## src/rtl/irq_controller.sv

```systemverilog
// Platform-level interrupt controller: synchronizes level sources, gates them by
// enable/priority/threshold, and exposes claim/complete over a valid/ready slave port.
module irq_controller #(
  parameter int unsigned SOURCES   = 8,
  parameter int unsigned PRIO_BITS = 3
) (
  input  logic               clk,
  input  logic               reset,
  input  logic [SOURCES-1:0] irq_src,
  input  logic               bus_valid,
  input  logic               bus_write,
  input  logic [7:0]         bus_address,
  input  logic [31:0]        bus_wdata,
  output logic [31:0]        bus_rdata,
  output logic               bus_ready,
  output logic               meip
);

  localparam logic [5:0] WORD_PENDING   = 6'h20;
  localparam logic [5:0] WORD_ENABLE    = 6'h21;
  localparam logic [5:0] WORD_THRESHOLD = 6'h22;
  localparam logic [5:0] WORD_CLAIM     = 6'h23;

  logic [PRIO_BITS-1:0] prio_q [1:SOURCES];
  logic [PRIO_BITS-1:0] prio_d [1:SOURCES];
  logic [SOURCES:1]     enable_q, enable_d;
  logic [SOURCES:1]     pending_q, pending_d;
  logic [SOURCES:1]     in_flight_q, in_flight_d;
  logic [SOURCES:1]     sync1_q, sync2_q;
  logic [PRIO_BITS-1:0] threshold_q, threshold_d;
  logic                 meip_q, meip_d;
  logic                 bus_ready_q, bus_ready_d;
  logic [31:0]          bus_rdata_q, bus_rdata_d;

  logic [4:0]           best_id;
  logic [PRIO_BITS-1:0] best_prio;
  logic [5:0]           word;
  logic                 accept;
  logic [31:0]          read_val;
  logic                 unused_bits;

  assign word        = bus_address[7:2];
  assign accept      = bus_valid & ~bus_ready_q;
  assign unused_bits = ^{bus_address[1:0], bus_wdata};

  // Seeding best_prio with the threshold enforces the strict priority > threshold
  // rule; the strict compare in an ascending scan gives ties to the lowest ID.
  always_comb begin
    best_id   = '0;
    best_prio = threshold_q;
    for (int unsigned i = 1; i <= SOURCES; i++) begin
      if (pending_q[i] && enable_q[i] && (prio_q[i] > best_prio)) begin
        best_id   = 5'(i);
        best_prio = prio_q[i];
      end
    end
  end

  always_comb begin
    read_val = '0;
    for (int unsigned i = 1; i <= SOURCES; i++) begin
      if (word == 6'(i)) read_val = 32'(prio_q[i]);
    end
    case (word)
      WORD_PENDING:   read_val = 32'({pending_q, 1'b0});
      WORD_ENABLE:    read_val = 32'({enable_q, 1'b0});
      WORD_THRESHOLD: read_val = 32'(threshold_q);
      WORD_CLAIM:     read_val = 32'(best_id);
      default:        ;
    endcase
  end

  always_comb begin
    prio_d      = prio_q;
    enable_d    = enable_q;
    threshold_d = threshold_q;
    pending_d   = pending_q   | (sync2_q & ~in_flight_q);
    in_flight_d = in_flight_q | (sync2_q & ~in_flight_q);
    meip_d      = (best_id != '0);
    bus_ready_d = accept;
    bus_rdata_d = accept ? read_val : '0;

    if (accept && !bus_write && (word == WORD_CLAIM)) begin
      for (int unsigned i = 1; i <= SOURCES; i++) begin
        if (best_id == 5'(i)) pending_d[i] = 1'b0;
      end
    end

    if (accept && bus_write) begin
      for (int unsigned i = 1; i <= SOURCES; i++) begin
        if (word == 6'(i)) prio_d[i] = bus_wdata[PRIO_BITS-1:0];
      end
      case (word)
        WORD_ENABLE:    enable_d    = bus_wdata[SOURCES:1];
        WORD_THRESHOLD: threshold_d = bus_wdata[PRIO_BITS-1:0];
        WORD_CLAIM: begin
          // Only an in-flight ID completes, so a same-edge gateway set is never undone.
          for (int unsigned i = 1; i <= SOURCES; i++) begin
            if ((bus_wdata[4:0] == 5'(i)) && in_flight_q[i]) in_flight_d[i] = 1'b0;
          end
        end
        default: ;
      endcase
    end
  end

  always_ff @(posedge clk) begin
    if (reset) begin
      prio_q      <= '{default: '0};
      enable_q    <= '0;
      threshold_q <= '0;
      pending_q   <= '0;
      in_flight_q <= '0;
      sync1_q     <= '0;
      sync2_q     <= '0;
      meip_q      <= 1'b0;
      bus_ready_q <= 1'b0;
      bus_rdata_q <= '0;
    end else begin
      prio_q      <= prio_d;
      enable_q    <= enable_d;
      threshold_q <= threshold_d;
      pending_q   <= pending_d;
      in_flight_q <= in_flight_d;
      sync1_q     <= irq_src;
      sync2_q     <= sync1_q;
      meip_q      <= meip_d;
      bus_ready_q <= bus_ready_d;
      bus_rdata_q <= bus_rdata_d;
    end
  end

  assign meip      = meip_q;
  assign bus_ready = bus_ready_q;
  assign bus_rdata = bus_rdata_q;

endmodule
```

## config.mk

```make
export PLATFORM = asap7
export DESIGN_NAME = irq_controller
export DESIGN_NICKNAME = d
export VERILOG_FILES = /design/src/rtl/irq_controller.sv
export SDC_FILE = /design/constraint.sdc
export NUM_CORES = 1
export LEC_CHECK = 0
export ABC_AREA = 1
export BUFFER_PORTS_ARGS = -buffer_cell BUFx3_ASAP7_75t_R
export CORE_UTILIZATION = 45
export CORNER = TC
export DETAILED_ROUTE_END_ITERATION = 7
export GPL_ROUTABILITY_DRIVEN = 0
export GPL_TIMING_DRIVEN = 0
export PLACE_DENSITY = 0.67
export SLEW_MARGIN = 10
export SYNTH_ARGS = -nofsm -noshare
export SYNTH_HDL_FRONTEND = slang
export SYNTH_SLANG_ARGS = --single-unit
```

## constraint.sdc

```tcl
# times in ps, capacitances in fF
create_clock -name clk -period 980 [get_ports clk]
set_input_delay 196 -clock clk [delete_from_list [all_inputs] [get_ports clk]]
set_output_delay 196 -clock clk [all_outputs]
set_load 0.5 [all_outputs]
```

==> summary.md, run 1 <==
| Metric | Value |
|---|---|
| Clock Skew | between 5 and 6 ps |
| Peak supply drop | approximately 0.00099 V |
| MaxCap Viol Count | 0 |
| Critical Path Source Type | flop |
| Core area | between 150 and 200 um^2 |
| Remaining DRCs | 0 |
| Layout cell share with drive strength beyond 1 | 24.3% |
| Worst EP required | between 1000 and 1500 ps |
| Final Net Count | 770 |
| Hold path start | sync1_q[8]$_SDFF_PP0_ |
| Post-synth cell types | 37 |
| Setup TNS | 0 ps |
| Total Wirelength | between 1500 and 2000 um |
| Clock transition at the registers of the reported paths | roughly 30 ps |
| HP Class | flop to flop |
| GRT Total Usage | 8.55% |
| Clk buf depth | 2 |
| Reg2reg setup slack | between 60 and 70 ps |
| Setup Buffers After CTS | 0 |
| Max-slew violations | 0 |
| Worst-Skew Late Latency | approximately 67 ps |
| N_diodes | 0 |
| Hold path endpoint | sync2_q[8]$_SDFF_PP0_ |
| Largest stage delay on the critical path | 73 ps |
| # hold bufs at CTS | 0 |
| Ys flop type | DFFHQNx1 |
| Yosys warns | 1 |
| Filler cells | about 900 |
| CTS-repair resized insts | 0 |
| Die Area | between 200 and 250 um^2 |
| RSZ-0062 raised after global routing | no |
| Xor/xnor share of the synthesized area | 0% |
| Pin count of the biggest net entering global routing | 17 |
| R2R Path End | meip$_SDFF_PP0_ |
| Sequential share of the synthesized area | between 30% and 40% |
| Clock root buffer | BUFx4 |
| First-pass GRT wire length | ~2500 um |
| DRT Pass-1 Iters | 3 |
| FFs w/ async S/R, synth | 0% |
| Die Y | about 15 um |
| CP Max Fanout | 8 |
| Die Span X | between 10 and 15 um |
| Slew headroom | between 60% and 70% |
| Routed len/inst | approximately 1.9 um |
| Worst slew pin tran | between 100 and 150 ps |
| Multi-input logic area | between 40 and 50 um^2 |
| Pleak | slightly above 80 nW |
| I/O Buffers | 36 |
| Area growth syn-to-layout | 12.3% |
| Final setup violation count | 0 |
| Hold depth | 1 |
| CTS tree | done |
| Status | finished clean |
| Commonest non-fill, non-tap cells in the layout | NAND2x1 (127), INVx1 (91), DFFHQNx1 (78) |
| Critical path class | flop to flop |
| Global route total overflow | 0 |
| I/O pin cnt | 86 |
| Largest family of logic cells by synthesized area | simple AND/OR/NAND/NOR gates |
| Reg2reg path depth | 32 |
| Vias per cell | between 6 and 7 |
| HPWL after DPL | around 1200 um |
| First DRT Iteration DRCs | between 100 and 150 |
| Final hold violations | 0 |
| Max Freq | 1090 MHz |
| Slowest stage cell, crit path | DFFHQNx1 |
| # clock sinks | 78 |
| Nature of the critical path endpoint | flop |
| Cells after synthesis | ~650 |
| Reg area | 22.7 um^2 |
| Adder-Cell Fraction of Synth Area | 0% |
| PnR worst setup slack | about 60 ps |
| Cell Pwr Density | roughly 2200 mW/mm^2 |
| Commonest non-fill, non-tap cell in the layout | NAND2x1 |
| Final min period | roughly 900 ps |
| RR Startpoint | prio_q[21]$_SDFFE_PP0P_ |
| Simple-gate share of the synthesized area | 31.6% |
| CTS buffer count | 9 |
| Starting Density | between 40% and 50% |
| Row Count | 47 |
| Syn Std Cell Area | 75.8 um^2 |
| Pre-CTS setup slack | about 63 ps |
| Vias in the first global route | around 5.1k |
| Via count | 5428 |
| Synth Register Bits | 78 |
| Avg Cell Area, Syn | ~0.12 um^2 |
| Period utilisation layout | a little over nine tenths |
| H-tree Lvls | 3 |
| WP data arrival | slightly below 1000 ps |
| Compound-Gate Fraction of Synth Area | 26.8% |
| Post-DRT Antenna Nets | 0 |
[power breakdown]
| part | total, W | switching, W | internal, W |
|---|---|---|---|
| sequential | 0.0000973 | 0.00000147 | 0.0000958 |
| combinational | 0.0000160 | 0.00000876 | 0.00000720 |
| clock | 0.0000730 | 0.0000418 | 0.0000313 |
[metrics by stage]
stage	hold slack [ps]	area, um^2	total power, W	utilization, %	std cells
6_report	47.1	85.1	0.000186	52.0	817
3_5_place_dp	49.2	82.7	0.000117	50.5	801
4_1_cts	48.0	85.1	0.000187	52.0	817
2_1_floorplan	48.1	76.8	0.000112	-	671
3_3_place_gp	48.6	82.7	0.000117	50.5	801
5_1_grt	49.0	85.1	0.000191	52.0	817
[worst max-delay path by stage]
stage	from	to	depth (start not counted)
final	prio_q[21]$_SDFFE_PP0P_	meip$_SDFF_PP0_	32
after global routing	threshold_q[0]$_SDFFE_PP0P_	meip$_SDFF_PP0_	32
after CTS	prio_q[21]$_SDFFE_PP0P_	meip$_SDFF_PP0_	32
after detailed placement	threshold_q[0]$_SDFFE_PP0P_	meip$_SDFF_PP0_	32
after global placement	threshold_q[2]$_SDFFE_PP0P_	meip$_SDFF_PP0_	32
after floorplan	prio_q[21]$_SDFFE_PP0P_	pending_q[4]$_SDFF_PP0_	32
[registers in the layout (all words and copies together), names as in the netlist]
name         count
bus_rdata        9
bus_ready        1
enable_q         8
in_flight_q      8
meip             1
pending_q        8
prio_q          24
sync1_q          8
sync2_q          8
threshold_q      3
[layout make-up]
cell class,count,area share [%]
Buffer,45,5.00
Timing Repair Buffer,36,3.70
Clock inverter,6,1.32
Tap cell,94,3.22
Multi-Input combinational cell,426,51.9
Inverter,99,5.34
Clock buffer,10,1.59
Sequential cell,78,26.7
Tie cell,23,1.18
[metal layers]
metal	up-vias	routed length (um)	GRT usage, %
M1	2207	-	-
M2	2911	608	19.6
M3	260	774	17.5
M4	50	121	2.10
M5	0	47	2.24
M6	0	0	0
M7	-	0	0
[worst max-delay path, delay by kind of cell, from the launching register on]
| kind | cells | cell delay, ps |
|---|---|---|
| AOI/OAI and AO/OA | 15 | 422 |
| DFF | 1 | 73 |
| buffers and inverters | 1 | 27 |
| and+or+nand+nor | 16 | 373 |
[cells in the mapped netlist, types with 2 or more instances]
master / number / share of area, %
AND2x2: 22 / 2.5
AND3x1: 8 / 0.92
AND4x1: 2 / 0.27
AND5x1: 9 / 1.4
AO21x1: 18 / 2.1
AO21x2: 2 / 0.27
AO22x1: 5 / 0.87
AOI211x1: 6 / 1.4
AOI21x1: 57 / 8.8
AOI221x1: 2 / 0.54
AOI22x1: 4 / 0.77
BUFx12f: 2 / 0.69
BUFx2: 34 / 3.3
BUFx5: 3 / 0.46
BUFx6f: 3 / 0.58
DFFHQNx1: 78 / 30
INVx1: 91 / 5.3
INVx2: 5 / 0.38
INVx5: 2 / 0.27
NAND2x1: 127 / 15
NAND2x2: 8 / 1.5
NAND3x1: 6 / 1.3
NOR2x1: 64 / 7.4
NOR3x1: 5 / 1.1
OA211x2: 36 / 5.5
OAI21x1: 33 / 5.1
OAI22x1: 5 / 0.96
OR3x1: 3 / 0.35
[logic make-up after synthesis]
| group | Yosys count |
|---|---|
| other cells | 1 |
| buf+inv | 144 |
| flops | 78 |
| compound gates | 171 |
| simple gates | 255 |
Power figures use the tool's default switching activity.
==> run 2: changes to the inputs <==
- PLACE_DENSITY: 0.67 -> default
- PLACE_DENSITY_LB_ADDON: default -> 0.15
==> run 2 against run 1 <==
  * Cell area fell by 0.67%
  * Routed wire length fell by 1.3%
  * Utilization fell by 0.35 points
  * Maximum frequency fell by 0.57%
  * Count of clock-buffer cells in the layout rose by 1
  * Critical path depth did not move
  * Global-route usage barely moved
==> summary.md, run 2 (synthesis results as in run 1) <==
| Metric | Value |
|---|---|
| Final Net Count | 770 |
| Top reg by flops | prio_q |
| RSZ-0062 raised after global routing | no |
| Clk buf depth | 2 |
| M3 Wirelength | 735 um |
| Row Count | 47 |
| Slowest stage cell, crit path | DFFHQNx1 |
| Filler cells | 922 |
| Worst-Skew Late Latency | approximately 66 ps |
| Max-slew violations | 0 |
| Cell Pwr Density | 2140 mW/mm^2 |
| First DRT Iteration DRCs | a little over 90 |
| Min Hold Slack | approximately 48 ps |
| DRT Pass-1 Iters | 4 |
| Commonest non-fill, non-tap cells in the layout | NAND2x1 (127), INVx1 (91), DFFHQNx1 (78) |
| Critical Path Most Common Cell | NAND2x1 |
| Clock transition at the registers of the reported paths | 27 ps |
| Worst slew pin tran | around 110 ps |
| Critical Path Source Type | flop |
| # clock sinks | 78 |
| Routed len/inst | 1.87 um |
| PnR worst setup slack | 55.0 ps |
| Die Span X | roughly 15 um |
| Vias per cell | 6.55 |
| Via count | 5348 |
| Die Area | approximately 220 um^2 |
| Clock Skew | 4.89 ps |
| Vias in the first global route | between 4k and 5k |
| Layout cell share with drive strength beyond 1 | about 24% |
| Period utilisation layout | a little over nine tenths |
| Commonest non-fill, non-tap cell in the layout | NAND2x1 |
| Final instance count without filler cells | ~820 |
| Critical path class | flop to flop |
| Slew headroom | 66.3% |
| Peak supply drop | between 0.001 and 0.0015 V |
| Clock root buffer | BUFx4 |
| N_diodes | 0 |
| Starting Density | between 40% and 50% |
| I/O Buffers | 36 |
| CTS-repair resized insts | 0 |
| WL M2 | roughly 650 um |
| First-pass GRT wire length | 2440 um |
| CTS buffer count | 9 |
| # hold bufs at CTS | 0 |
| HP Class | flop to flop |
| H-tree Lvls | 3 |
| Max reg flops | 24 |
| CP Max Fanout | 7 |
| Final setup violation count | 0 |
| Largest stage delay on the critical path | between 70 and 80 ps |
| Total Wirelength | approximately 1500 um |
| Die Y | about 15 um |
| WP data arrival | roughly 980 ps |
| Multi-input logic area | 44.2 um^2 |
| Max Freq | approximately 1100 MHz |
| Global route total overflow | 0 |
| Core area | approximately 160 um^2 |
| Pin count of the biggest net entering global routing | 15 |
| Final hold violations | 0 |
| Pleak | roughly 83 nW |
| MaxCap Viol Count | 0 |
| Reg area | between 20 and 25 um^2 |
| Remaining DRCs | 0 |
| CTS tree | done |
| M4 wire len | a little over 100 um |
| Final min period | 925 ps |
| Worst EP required | 1033 ps |
| Pwr Total | between 0.00015 and 0.0002 W |
| Inst Count DP | 801 |
| Setup Buffers After CTS | 0 |
| Pre-CTS setup slack | approximately 58 ps |
| Area growth syn-to-layout | 11.6% |
| GRT Total Usage | approximately 8.5% |
| Setup TNS | 0 ps |
| Nature of the critical path endpoint | flop |
| Post-DRT Antenna Nets | 0 |
| HPWL after DPL | ~1200 um |
| Status | finished clean |
| I/O pin cnt | 86 |
==> run 2: cell count changes in the layout (fill, tap and decap cells not counted) <==
| cell | change |
|---|---|
| INVx3 | +1 |
| BUFx2 | +1 |
| CKINVDCx5p33 | -1 |
| INVx8 | -1 |
| CKINVDCx6p67 | -1 |
| INVx5 | +1 |
==> run 2: layout make-up <==
type | instances | area share [%]
tap | 94 | 3.24
clock buffer | 11 | 1.69
inverter | 99 | 5.38
sequential | 78 | 26.9
tie | 23 | 1.19
multi-input combinational | 426 | 52.3
timing repair buffer | 36 | 3.72
clock inverter | 5 | 0.569
buffer | 45 | 5.03
==> run 2: worst max-delay path, delay by kind of cell (launching register included) <==
| kind | cells | cell delay, ps |
|---|---|---|
| flip-flops | 1 | 73 |
| AND/OR/NAND/NOR | 16 | 391 |
| AO/OA/AOI/OAI | 15 | 410 |
| buffers and inverters | 1 | 28 |
==> run 2: report_power, final <==
group	switching (W)	leakage, nW	total (W)	internal (W)
Combinational	0.00000876	63.1	0.0000160	0.00000719
Clock	0.0000373	2.45	0.0000679	0.0000306
Sequential	0.00000148	17.3	0.0000974	0.0000959
==> run 2: final timing paths <==
| path | startpoint | cells after the start | slack [ps] | to |
|---|---|---|---|---|
| worst max-delay path | prio_q[21]$_SDFFE_PP0P_ | 32 | 55 | meip$_SDFF_PP0_ |
| worst min-delay path | sync1_q[8]$_SDFF_PP0_ | 1 | 48 | sync2_q[8]$_SDFF_PP0_ |
| worst max register to register | prio_q[21]$_SDFFE_PP0P_ | 32 | 55 | meip$_SDFF_PP0_ |
| worst min register to register | sync1_q[8]$_SDFF_PP0_ | 1 | 48 | sync2_q[8]$_SDFF_PP0_ |
==> run 2: metrics by stage <==
step	cell area [um^2]	utilization, %
floorplan	76.8	-
global placement	82.7	50.5
detailed placement	82.7	50.5
CTS	84.6	51.6
global route	84.6	51.6
finish	84.6	51.6
==> run 2: metal layers <==
layer	global-route usage (%)	part of all wire (%)	vias up
M7	0	0	-
M6	0	0	0
M5	2.05	2.5	0
M4	2.20	6.7	45
M3	16.8	48	236
M2	20.3	43	2860
M1	-	-	2207
==> run 3: changes to the inputs <==
- CELL_PAD_IN_SITES_DETAIL_PLACEMENT: default -> 0
- CELL_PAD_IN_SITES_GLOBAL_PLACEMENT: default -> 1
==> run 3 against run 2 <==
  * Register-to-register slack better by 6 ps
  * Final cell count stayed put
  * Maximum frequency is 0.70% higher
  * Combinational power hardly changed
  * Setup slack better by 6.4 ps
  * Utilization is 0.33 points higher
  * Power is 5.2% higher
  * Sequential power hardly changed
  * Cell area is 0.64% higher
  * Flip-flop and latch count stayed put
  * Non-clock buffer count stayed put
  * Via count is 0.79% higher
  * Largest cell class unchanged
==> summary.md, run 3 (synthesis results as in run 1) <==
| Metric | Value |
|---|---|
| Final hold violations | 0 |
| Setup Buffers After CTS | 0 |
| Commonest non-fill, non-tap cells in the layout | NAND2x1 (127), INVx1 (91), DFFHQNx1 (78) |
| Die Y | between 10 and 15 um |
| Starting Density | 46.3% |
| DRT Pass-1 Iters | 4 |
| Peak supply drop | approximately 0.00081 V |
| Max Freq | 1090 MHz |
| Largest stage delay on the critical path | 73 ps |
| Via count | roughly 5.4k |
| Critical Path Most Common Cell | AOI21x1 |
| Row Count | 47 |
| Critical Path Source Type | flop |
| I/O pin cnt | 86 |
| # hold bufs at CTS | 0 |
| R2R Path End | meip$_SDFF_PP0_ |
| Clock Skew | between 4 and 5 ps |
| Layout Utilization | 52.0% |
| CP Launch Point | threshold_q[0]$_SDFFE_PP0P_ |
| Global route total overflow | 0 |
| # clock sinks | 78 |
| Critical path class | flop to flop |
| CP Max Fanout | 8 |
| Setup TNS | 0 ps |
| Cell Pwr Density | ~2200 mW/mm^2 |
| Final min period | 919 ps |
| Clk buf depth | 2 |
| Final setup violation count | 0 |
| Core area | approximately 160 um^2 |
| Max-slew violations | 0 |
| Die Span X | about 15 um |
| Final Net Count | a little under 800 |
| Period utilisation layout | 93.7% |
| RSZ-0062 raised after global routing | no |
| HP Class | flop to flop |
| Layout cell share with drive strength beyond 1 | around a quarter |
| Post-DRT Antenna Nets | 0 |
| CTS buffer count | 9 |
| Top reg by flops | prio_q |
| Vias per cell | about 6.6 |
| Nature of the critical path endpoint | flop |
| Status | finished clean |
| First-pass GRT wire length | 2480 um |
| WP data arrival | 971 ps |
| Reg2reg path depth | 32 |
| Slew headroom | about two thirds |
| Max reg flops | 24 |
| Remaining DRCs | 0 |
| Crit path to | meip$_SDFF_PP0_ |
| Total Wirelength | 1570 um |
| Worst slew pin tran | between 100 and 150 ps |
| RR Startpoint | threshold_q[0]$_SDFFE_PP0P_ |
| GRT Total Usage | under 10% |
| Reg2reg setup slack | between 60 and 70 ps |
| Slowest stage cell, crit path | DFFHQNx1 |
| N_diodes | 0 |
| Routed len/inst | roughly 1.9 um |
| CTS-repair resized insts | 0 |
| Die Area | ~220 um^2 |
| H-tree Lvls | 3 |
| Pin count of the biggest net entering global routing | 14 |
| MaxCap Viol Count | 0 |
| Clock root buffer | BUFx4 |
| HPWL after DPL | 1260 um |
| CTS tree | done |
| I/O Buffers | 36 |
| Worst EP required | around 1000 ps |
| Clock transition at the registers of the reported paths | approximately 26 ps |
| Area growth syn-to-layout | 12.3% |
| Pleak | ~83 nW |
| First DRT Iteration DRCs | approximately 140 |
| Commonest non-fill, non-tap cell in the layout | NAND2x1 |
| Worst-Skew Late Latency | about 66 ps |
| Vias in the first global route | around 5k |
==> run 3: cell types whose count changed in the layout (fill, tap and decap cells not counted) <==
cell / delta
BUFx4f: +1
CKINVDCx5p33: +1
INVx6: -2
INVx3: -1
INVx5: -1
BUFx24: +1
BUFx2: +1
==> run 3: where the power goes <==
part,switching [W],internal (W)
Combinational,0.00000864,0.00000719
Sequential,0.00000152,0.0000959
Clock,0.0000356,0.0000418
Total,0.0000458,0.000145
==> run 3: worst min-delay path by stage <==
stage                               start                     to  slack [ps]  cells past startpoint
floorplan           sync1_q[8]$_SDFF_PP0_  sync2_q[8]$_SDFF_PP0_          48                      1
global placement    sync1_q[8]$_SDFF_PP0_  sync2_q[8]$_SDFF_PP0_          49                      1
detailed placement  sync1_q[8]$_SDFF_PP0_  sync2_q[8]$_SDFF_PP0_          49                      1
CTS                 sync1_q[6]$_SDFF_PP0_  sync2_q[6]$_SDFF_PP0_          47                      1
global route        sync1_q[4]$_SDFF_PP0_  sync2_q[4]$_SDFF_PP0_          49                      1
finish              sync1_q[3]$_SDFF_PP0_  sync2_q[3]$_SDFF_PP0_          47                      1
==> run 3: critical path: cells and delay by family, from the launching register on <==
kind / cells / cell delay, ps
buffers and inverters: 1 / 30
AOI/OAI and AO/OA: 15 / 421
DFF: 1 / 73
and+or+nand+nor: 16 / 372
==> run 3: metrics by stage <==
step | std cells | total power [W] | worst slack, ps | instance area [um^2] | hold WS [ps]
detailed placement | 801 | 0.000117 | 64.2 | 82.7 | 49.2
floorplan | 671 | 0.000112 | 154 | 76.8 | 48.1
global route | 817 | 0.000195 | 20.7 | 85.1 | 48.5
finish | 817 | 0.000191 | 61.4 | 85.1 | 47.1
CTS | 817 | 0.000191 | 63.6 | 85.1 | 46.7
global placement | 801 | 0.000117 | 75.3 | 82.7 | 48.7
==> run 3: cell type report <==
class | instances | area [um^2]
fillers | 940 | 78.7
multi-input cells | 426 | 44.2
flip-flops and latches | 78 | 22.7
inverters | 99 | 4.55
plain buffers | 45 | 4.26
repair buffers | 36 | 3.15
well taps | 94 | 2.74
clock buffers | 14 | 2.06
tie cells | 23 | 1.01
clock inverters | 2 | 0.394
==> run 3: metal layers <==
| layer | global-route usage (%) | vias up | wire [um] |
|---|---|---|---|
| M7 | 0 | - | 0 |
| M6 | 0 | 0 | 0 |
| M5 | 1.93 | 0 | 42 |
| M4 | 2.43 | 46 | 119 |
| M3 | 17.2 | 242 | 749 |
| M2 | 20.4 | 2895 | 653 |
| M1 | - | 2207 | - |
